--- config.mk ---
export PLATFORM = ihp-sg13g2
export DESIGN_NAME = axrm_error_monitor_flat
export DESIGN_NICKNAME = d
export VERILOG_FILES = /design/src/rtl/axrm_error_monitor_if.sv /design/src/rtl/axrm_error_monitor.sv /design/src/flat_wrapper.sv
export SDC_FILE = /design/constraint.sdc
export NUM_CORES = 1
export LEC_CHECK = 0
export ABC_AREA = 1
export BUFFER_PORTS_ARGS = -buffer_cell sg13g2_buf_2
export CAP_MARGIN = 20
export CORE_MARGIN = 25
export CORE_UTILIZATION = 40
export DETAILED_ROUTE_END_ITERATION = 12
export PLACE_DENSITY_LB_ADDON = 0.1
export RECOVER_POWER = 50
export SLEW_MARGIN = 20
export SYNTH_ARGS = -nofsm -noshare
export SYNTH_HDL_FRONTEND = slang
export SYNTH_SLANG_ARGS = --single-unit
--- constraint.sdc ---
create_clock -name clk -period 3.15 [get_ports clk]
set_input_delay 0.1575 -clock clk [delete_from_list [all_inputs] [get_ports clk]]
set_output_delay 0.1575 -clock clk [all_outputs]
set_load 0.005 [all_outputs]
--- src/rtl/axrm_error_monitor_if.sv ---
// Sample/report bundle between an approximate-multiplier tap and its error monitor.
// master = sample producer / report consumer, slave = the monitor itself.
interface axrm_error_monitor_if #(
  parameter int WIN_LOG2 = 8
);
  logic                    in_valid;
  logic                    in_ready;
  logic [7:0]              a;
  logic [7:0]              b;
  logic [15:0]             result;
  logic                    rpt_valid;
  logic                    rpt_ready;
  logic [16+WIN_LOG2-1:0]  rpt_sum_ed;
  logic [WIN_LOG2:0]       rpt_err_cnt;
  logic [15:0]             rpt_max_ed;

  modport master (
    output in_valid, a, b, result, rpt_ready,
    input  in_ready, rpt_valid, rpt_sum_ed, rpt_err_cnt, rpt_max_ed
  );

  modport slave (
    input  in_valid, a, b, result, rpt_ready,
    output in_ready, rpt_valid, rpt_sum_ed, rpt_err_cnt, rpt_max_ed
  );
endinterface

--- src/rtl/axrm_error_monitor.sv ---
// Windowed error-distance statistics for an 8x8 approximate multiplier; report 1 cycle after last sample, held until rpt_ready.
// Samples stall (in_ready=0) while flushing/reporting. Max-ED tracker built only with AXRM_ERROR_MONITOR_MAX_ED_EN.
module axrm_error_monitor #(
  parameter int WIN_LOG2 = 8
) (
  input  logic                 clk,
  input  logic                 rst_n,
  input  logic                 clear,
  axrm_error_monitor_if.slave  mon
);
  localparam int SW = 16 + WIN_LOG2;
  localparam logic [WIN_LOG2-1:0] CNT_ONE = 1;
  localparam logic [WIN_LOG2:0]   ERR_ONE = 1;

  typedef enum logic [1:0] {ACCUM, FLUSH, REPORT} state_t;

  state_t              state_q, state_d;
  logic [WIN_LOG2-1:0] cnt_q, cnt_d;
  logic                pv_q, pv_d;
  logic [15:0]         ed_q, ed_d;
  logic [SW-1:0]       sum_q, sum_d;
  logic [WIN_LOG2:0]   err_q, err_d;

  logic        in_ready_o, rpt_valid_o;
  logic        accept, last_sample, rpt_take;
  logic [15:0] prod;
  logic [16:0] diff;
  logic [15:0] ed;

  // Exact reference product and |exact - approx|; the 17-bit difference never overflows.
  always_comb begin
    prod = {8'd0, mon.a} * {8'd0, mon.b};
    diff = {1'b0, prod} - {1'b0, mon.result};
    ed   = diff[16] ? (~diff[15:0] + 16'd1) : diff[15:0];
  end

  always_comb begin
    accept      = mon.in_valid & in_ready_o & ~clear;
    last_sample = accept & (cnt_q == '1);
    rpt_take    = rpt_valid_o & mon.rpt_ready;
  end

  // FSM: state register
  always_ff @(posedge clk or negedge rst_n) begin
    if (!rst_n) state_q <= ACCUM;
    else        state_q <= state_d;
  end

  // FSM: next state
  always_comb begin
    state_d = state_q;
    if (clear) begin
      state_d = ACCUM;
    end else begin
      case (state_q)
        ACCUM:   if (last_sample) state_d = FLUSH;
        FLUSH:   state_d = REPORT;
        REPORT:  if (rpt_take) state_d = ACCUM;
        default: state_d = ACCUM;
      endcase
    end
  end

  // FSM: outputs
  always_comb begin
    in_ready_o  = (state_q == ACCUM);
    rpt_valid_o = (state_q == REPORT);
  end

  // FLUSH exists so the last sample's ED, still in the pipeline stage, lands before REPORT.
  always_comb begin
    cnt_d = cnt_q;
    pv_d  = accept;
    ed_d  = accept ? ed : ed_q;
    sum_d = sum_q;
    err_d = err_q;
    if (accept) cnt_d = cnt_q + CNT_ONE;
    if (pv_q) begin
      sum_d = sum_q + {{WIN_LOG2{1'b0}}, ed_q};
      if (ed_q != 16'd0) err_d = err_q + ERR_ONE;
    end
    if (rpt_take) begin
      sum_d = '0;
      err_d = '0;
    end
    if (clear) begin
      cnt_d = '0;
      pv_d  = 1'b0;
      sum_d = '0;
      err_d = '0;
    end
  end

  always_ff @(posedge clk or negedge rst_n) begin
    if (!rst_n) begin
      cnt_q <= '0;
      pv_q  <= 1'b0;
      ed_q  <= '0;
      sum_q <= '0;
      err_q <= '0;
    end else begin
      cnt_q <= cnt_d;
      pv_q  <= pv_d;
      ed_q  <= ed_d;
      sum_q <= sum_d;
      err_q <= err_d;
    end
  end

`ifdef AXRM_ERROR_MONITOR_MAX_ED_EN
  logic [15:0] max_q, max_d;

  always_comb begin
    max_d = max_q;
    if (pv_q && (ed_q > max_q)) max_d = ed_q;
    if (rpt_take || clear)      max_d = '0;
  end

  always_ff @(posedge clk or negedge rst_n) begin
    if (!rst_n) max_q <= '0;
    else        max_q <= max_d;
  end

  assign mon.rpt_max_ed = max_q;
`else
  assign mon.rpt_max_ed = 16'd0;
`endif

  assign mon.in_ready    = in_ready_o;
  assign mon.rpt_valid   = rpt_valid_o;
  assign mon.rpt_sum_ed  = sum_q;
  assign mon.rpt_err_cnt = err_q;
endmodule

--- src/flat_wrapper.sv ---
// flat-port wrapper written by rule: the top's interface ports become plain ports
module axrm_error_monitor_flat 
#(
  parameter int WIN_LOG2 = 8
)
  (clk, rst_n, clear, mon_in_valid, mon_a, mon_b, mon_result, mon_rpt_ready, mon_in_ready, mon_rpt_valid, mon_rpt_sum_ed, mon_rpt_err_cnt, mon_rpt_max_ed);
  axrm_error_monitor_if #(.WIN_LOG2(WIN_LOG2)) mon_i ();
  input  logic clk;
  input  logic rst_n;
  input  logic clear;
  input wire logic [$bits(mon_i.in_valid)-1:0] mon_in_valid;
  input wire logic [$bits(mon_i.a)-1:0] mon_a;
  input wire logic [$bits(mon_i.b)-1:0] mon_b;
  input wire logic [$bits(mon_i.result)-1:0] mon_result;
  input wire logic [$bits(mon_i.rpt_ready)-1:0] mon_rpt_ready;
  output wire logic [$bits(mon_i.in_ready)-1:0] mon_in_ready;
  output wire logic [$bits(mon_i.rpt_valid)-1:0] mon_rpt_valid;
  output wire logic [$bits(mon_i.rpt_sum_ed)-1:0] mon_rpt_sum_ed;
  output wire logic [$bits(mon_i.rpt_err_cnt)-1:0] mon_rpt_err_cnt;
  output wire logic [$bits(mon_i.rpt_max_ed)-1:0] mon_rpt_max_ed;
  assign mon_i.in_valid = mon_in_valid;
  assign mon_i.a = mon_a;
  assign mon_i.b = mon_b;
  assign mon_i.result = mon_result;
  assign mon_i.rpt_ready = mon_rpt_ready;
  assign mon_in_ready = mon_i.in_ready;
  assign mon_rpt_valid = mon_i.rpt_valid;
  assign mon_rpt_sum_ed = mon_i.rpt_sum_ed;
  assign mon_rpt_err_cnt = mon_i.rpt_err_cnt;
  assign mon_rpt_max_ed = mon_i.rpt_max_ed;
  axrm_error_monitor #(.WIN_LOG2(WIN_LOG2)) u_core (.clk(clk), .rst_n(rst_n), .clear(clear), .mon(mon_i));
endmodule
==> results of run 1 <==
-- per-layer routing --
metal	share of wire, %	vias up	GRT usage, %
Metal2	54	2392	13.1
Metal3	45	16	9.41
Metal4	0.27	0	0
Metal1	-	3190	-
Metal5	0	-	0
-- stage by stage --
stage	instance area (um^2)	utilization (%)
floorplan	11500	-
global placement	11700	42.0
detailed placement	11700	42.0
CTS	12500	44.8
global route	12500	44.6
finish	12500	44.6
-- where the power goes --
group / total (W) / switching, W / internal (W)
Combinational: 0.00161 / 0.000868 / 0.000742
Clock: 0.00104 / 0.000278 / 0.000762
Sequential: 0.00129 / 0.0000871 / 0.00121
-- area by class of cell --
cell class / instances / area (um^2) / share of cell area (%)
Tie cell: 16 / 116 / 0.932
Timing Repair Buffer: 95 / 773 / 6.20
Multi-Input combinational cell: 752 / 7280 / 58.4
Inverter: 105 / 588 / 4.72
Clock inverter: 4 / 21.8 / 0.175
Clock buffer: 17 / 749 / 6.01
Sequential cell: 60 / 2940 / 23.6
-- state kept, by name (all words and copies together) (netlist names) --
register	cells
u_core.mon.rpt_sum_ed	24
u_core.ed_q	16
u_core.mon.rpt_err_cnt	9
u_core.cnt_q	8
u_core.state_q	2
u_core.pv_q	1
-- worst max-delay path, cell delays in order, from the launching register on --
cell and delay (ns):
dfrbpq_1 0.22, xor2_1 0.16, nand2b_2 0.07, o21ai_1 0.08, nand2_2 0.08, o21ai_1 0.08, nand2_2 0.08, o21ai_1 0.08
o21ai_1 0.11, o21ai_1 0.17, nand2_2 0.08, nand2_2 0.05, inv_2 0.03, a21o_2 0.14, a21oi_2 0.09, a21oi_2 0.09
o21ai_1 0.15, nand2b_2 0.08, a22oi_1 0.12, nand2_2 0.07, nand3_1 0.05, nand3_1 0.18, a21oi_2 0.14, nand3_1 0.13
nand2_1 0.07, nand2_2 0.05, nor2_2 0.04
-- cells by family after synthesis --
family	count (synthesis)	synth area share (%)
flip-flops	60	25.8
other	1	0.0636
AND/OR/NAND/NOR	509	37.4
XOR/XNOR	131	16.7
buffers and inverters	149	10.4
AO/OA/AOI/OAI	112	9.73
-- path summary, 6_finish.rpt --
| check | startpoint | to | cells after the start |
|---|---|---|---|
| worst max-delay path | u_core.ed_q[1] | u_core.mon.rpt_sum_ed[23] | 26 |
| worst min-delay path | mon_in_valid | u_core.state_q[0] | 3 |
| worst max register to register | u_core.ed_q[1] | u_core.mon.rpt_sum_ed[23] | 26 |
| worst min register to register | u_core.cnt_q[1] | u_core.cnt_q[1] | 2 |
| max in group asynchronous | rst_n | u_core.ed_q[4] | 5 |
| min in group asynchronous | rst_n | u_core.mon.rpt_err_cnt[8] | 1 |
-- placed cells by master (no fill, tap or decap), types with 39 or more instances in the layout --
master / count
inv_1: 102
dfrbpq_1: 60
nand2_2: 39
a21oi_1: 44
nor2_1: 78
nand2_1: 199
xnor2_1: 76
nand3_1: 61
buf_1: 49
xor2_1: 55
o21ai_1: 44
buf_2: 46
==> flow_metrics.tcl, run 1 <==
set metrics [dict create \
    ctsHoldBuffers 0 \
    htreeDepth 4 \
    final.fill_count 1836 \
    violations "max-fanout violations" \
    routed_wirelength_um 19700 \
    vdd_ir_drop_max_mv 16.2 \
    clock.fmax_ghz 0.361 \
    via_cell_ratio 5.34 \
    detail_route.wirelength.metal2_um 10700 \
    syn_inst 962 \
    synth_commonest_cells "nand2_1, inv_1, nor2_1" \
    die-area_um2 47900 \
    io_pins 88 \
    hpwl_um 16900 \
    tritoncts_num_sinks 60 \
    clkTransAtPathRegs_ns 0.03 \
    syn_area_per_cell_um2 11.9 \
    result_of_the_run "finished with violations" \
    layout_setup_ws_ns 0.378 \
    worstPathArrival_ns 2.95 \
    cts.repair.resized 0 \
    synth_top_area_share_pct 25.8 \
    post-synth-top-count-cell "nand2_1" \
    antenna_violations_before_repair 0 \
    grt_start_max_net_pins 17 \
    timing.critical_path.from_type "flip-flop" \
    fin_hold_ws_ns 0.0394 \
    grt.total_usage_pct 5.55 \
    finalCritPeriodShare_pct 88.0 \
    finalHoldViolCount 0 \
    via_count 5598 \
    detail_route.iter0.violations 188 \
    worst_setup_path_end_kind "flip-flop" \
    layoutNonFillerInstCount 1049 \
    placement.setup.worst_slack_ns 0.152 \
    cts_tree "built" \
    ys_ff_latch 60 \
    synth_seq_area_share_pct 25.8 \
    period_needed_ns 2.77 \
    power.total_w 0.00395 \
    numCtsBuffers 17 \
    p_leak_nw 1010 \
    core-area_um2 27900 \
    port_buffers 71 \
    post_synth_num_cell_types 34 \
    drv.max_cap_violation_count 0 \
    postRouteAntennaNets 0 \
    synth_top_cell_by_area "dfrbpq_1" \
    starting_density_of_the_core_pct 40.8 \
    clockRootBuffer "buf_8" \
    fanout_violations 1 \
    drt-wirelength-per-cell_um 18.8 \
    hold_class "input pin to flip-flop" \
    clk_latency_ns 0.30 \
    global_route_wire_length_before_repair_um 32000 \
    fin_skew_ns 0.0131 \
    rsz0062_at_grt "false" \
    synthesis.yosys.warnings 1 \
    die_w_um 219 \
    fin_tns_setup_ns 0 \
    drc_errors 0 \
    area_delta_synth_final_pct 9.29 \
    dpl.cell_count 1028 \
    worst_pin_slew_ns 0.284 \
    clockBufferDepth 2 \
    finalMaxSlewViolations 0 \
    synth.area.top_cells "dfrbpq_1, nand2_1, xnor2_1" \
    critical_path_required_ns 3.33 \
    insertedDiodeCount 0 \
    post-cts-setup-buffer-count 0 \
    wl_metal4_um 54 \
    die_y_um 219 \
    r2r_setup_slack_ns 0.38 \
    finalSetupViolations 0 \
    synth_flop_cell "dfrbpq_1" \
    grt_pass1_vias 5756 \
    final_layout_size_suffix_gt1_share_pct 12.4 \
    timing.setup.critical_path_class "flip-flop to flip-flop" \
    metal3_wire_length_um 8960 \
    power_density_nw_per_um2 317 \
    critical_path.max_fanout 4 \
    fin_nets 1084 \
    num_tap_cells 0 \
    num_rows 44 \
    syn-cell-area_um2 11400 \
    gp_routability_congestion 0.532 \
    maxSlewHeadroom_pct 88.7 \
    drt_pass1_iterations 4 \
    gr-total-overflow 0 \
]
(Power assumes the default switching activity.)
==> inputs of run 2 (changes only) <==
ABC_AREA = default   (was 1)
==> flow_metrics.tcl, run 2 <==
set metrics [dict create \
    rsz0062_at_grt "false" \
    clockBufferDepth 2 \
    synthesis.yosys.warnings 1 \
    maxSlewHeadroom_pct 87.8 \
    synth_flop_cell "dfrbpq_1" \
    r2r_setup_slack_ns 0.35 \
    placement.setup.worst_slack_ns 0.0287 \
    largest_register_ffs 24 \
    post-synth-top-count-cell "nand2_1" \
    ys_ff_latch 60 \
    layoutNonFillerInstCount 1222 \
    drt-wirelength-per-cell_um 21.7 \
    postRouteAntennaNets 0 \
    htreeDepth 4 \
    num_rows 48 \
    period_needed_ns 2.85 \
    via_cell_ratio 5.89 \
    postLayoutCellArea_um2 14800 \
    vdd_ir_drop_max_mv 12.0 \
    synth_top_cell_by_area "dfrbpq_1" \
    violations "max-fanout violations" \
    hpwl_um 22600 \
    detail_route.iter0.violations 407 \
    gr-total-overflow 0 \
    layout_commonest_cell "nand2_1" \
    post-cts-setup-buffer-count 0 \
    synth_top_area_share_pct 21.6 \
    area_delta_synth_final_pct 8.58 \
    drc_errors 0 \
    finalCritPeriodShare_pct 90.4 \
    timing.critical_path.from_type "input pin" \
    die-area_um2 54900 \
    layout_common_cells "nand2_1, xnor2_1, nor2_1, buf_1, o21ai_1" \
    final_layout_size_suffix_gt1_share_pct 6.46 \
    clock.fmax_ghz 0.351 \
    core-area_um2 33400 \
    r2r.worst_path.cells 17 \
    whs_path_depth 2 \
    antenna_violations_before_repair 0 \
    critical_path_required_ns 3.31 \
    io_pins 88 \
    cp-startpoint "mon_b[3]" \
    result_of_the_run "finished with violations" \
    syn_area_per_cell_um2 12.1 \
    dpl_cell_area_um2 14000 \
    port_buffers 71 \
    layout_setup_ws_ns 0.303 \
    routed_wirelength_um 26500 \
    power.total_w 0.00419 \
    cts.repair.resized 0 \
    finalSetupViolations 0 \
    hold_class "input pin to flip-flop" \
    timing.setup.critical_path_class "input pin to flip-flop" \
    final.fill_count 2170 \
    ctsHoldBuffers 0 \
    p_leak_nw 1210 \
    critical_path.max_fanout 8 \
    global_route_wire_length_before_repair_um 42500 \
    clk_latency_ns 0.29 \
    dpl.cell_count 1201 \
    drt_pass1_iterations 4 \
    numCtsBuffers 17 \
    post_synth_num_cell_types 36 \
    drv.max_cap_violation_count 0 \
    timing.critical_path.buf_inv 3 \
    fin_nets 1257 \
    cp_top_family "compound AO/OA/AOI/OAI gates" \
    insertedDiodeCount 0 \
    starting_density_of_the_core_pct 40.7 \
    worstPathArrival_ns 3.01 \
    fin_tns_setup_ns 0 \
    tritoncts_num_sinks 60 \
    crit_path_top_delay_cell "mux2_1" \
    die_w_um 234 \
    gp_routability_congestion 0.532 \
    fanout_violations 1 \
    worst_setup_path_end_kind "flip-flop" \
    finalMaxSlewViolations 0 \
    die_y_um 234 \
    grt.total_usage_pct 6.42 \
    startpoint_of_the_worst_register_to_register_path "u_core.mon.rpt_sum_ed[0]" \
    worst_pin_slew_ns 0.306 \
    num_tap_cells 0 \
    synth_commonest_cells "nand2_1, xnor2_1, nor2_1" \
    holdPathEnd "u_core.cnt_q[1]" \
    synth.area.top_cells "dfrbpq_1, xnor2_1, nand2_1" \
    finalHoldViolCount 0 \
    syn_inst 1121 \
    power_density_nw_per_um2 284 \
    max_stage_delay_ns 0.26 \
    grt_start_max_net_pins 17 \
    clockRootBuffer "buf_8" \
    via_count 7200 \
    critical_path.cell_chain "buf_2, nand2_1, xnor2_1, mux2_1, nand2_1, a21o_1, a221oi_1, xnor2_1, nand2_2, a221oi_1, or3_1, a21oi_1, o21ai_1, a221oi_1, buf_2, buf_2, o21ai_1, nand3_1, xor2_1, o21ai_1" \
    syn-cell-area_um2 13600 \
    cts_tree "built" \
    clkTransAtPathRegs_ns 0.03 \
    grt_pass1_vias 7221 \
    synth_seq_area_share_pct 21.6 \
    timing.rr.end "u_core.mon.rpt_sum_ed[23]" \
    hold_path.startpoint "clear" \
    fin_skew_ns 0.00722 \
]
run 2: cell count changes after synthesis, moves of 18 or more:
cell and change:
buf_1 +30, nand4_1 +20, a221oi_1 +18, inv_1 -59, nand2_2 -35, o21ai_1 +56, nand2_1 -35, xnor2_1 +49
nand3_1 -23, and2_1 +25, nor2_1 +38
run 2: through the flow:
step           hold slack, ns  utilization (%)
4_1_cts                0.0323             44.4
3_5_place_dp            0.277             42.1
2_1_floorplan           0.255                -
3_3_place_gp            0.279             42.1
5_1_grt                0.0450             44.2
6_report               0.0413             44.2
run 2: layout make-up:
| cell class | instances | area, um^2 | area share, % |
|---|---|---|---|
| Clock buffer | 17 | 749 | 5.08 |
| Clock inverter | 4 | 21.8 | 0.148 |
| Inverter | 39 | 212 | 1.44 |
| Multi-Input combinational cell | 930 | 9490 | 64.3 |
| Sequential cell | 60 | 2940 | 19.9 |
| Tie cell | 16 | 116 | 0.787 |
| Timing Repair Buffer | 156 | 1230 | 8.35 |
run 2: cells by family (layout without fill, tap and decap cells):
| family | Yosys count | in the layout | share of synthesized area [%] |
|---|---|---|---|
| muxes | 14 | 14 | 1.87 |
| buffers and inverters | 130 | 216 | 8.52 |
| xor gates and xnor gates | 175 | 175 | 18.7 |
| AOI/OAI and AO/OA | 218 | 218 | 16.2 |
| DFF | 60 | 60 | 21.6 |
| and+or+nand+nor | 523 | 523 | 33.0 |
| other | 1 | 16 | 0.0534 |
run 2: worst max-delay path by stage:
stage                                      to  slack (ns)  cells after the start
floorplan                     u_core.ed_q[14]        0.44                     21
global placement              u_core.ed_q[14]        0.06                     19
detailed placement            u_core.ed_q[15]        0.03                     19
CTS                           u_core.ed_q[15]        0.33                     19
global route        u_core.mon.rpt_sum_ed[23]        0.01                     17
finish                         u_core.ed_q[9]        0.30                     20
run 2: power breakdown:
part           internal, W  switching (W)
Sequential         0.00121       0.000125
Combinational     0.000819       0.000992
Clock             0.000762       0.000278
Total              0.00279        0.00140
run 2: per-layer routing:
metal | vias to the layer above | global-route usage [%] | wire length (um)
Metal3 | 100 | 10.1 | 11500
Metal4 | 0 | 0 | 680
Metal2 | 3147 | 16.2 | 14400
Metal1 | 3953 | - | -
Metal5 | - | 0 | 0
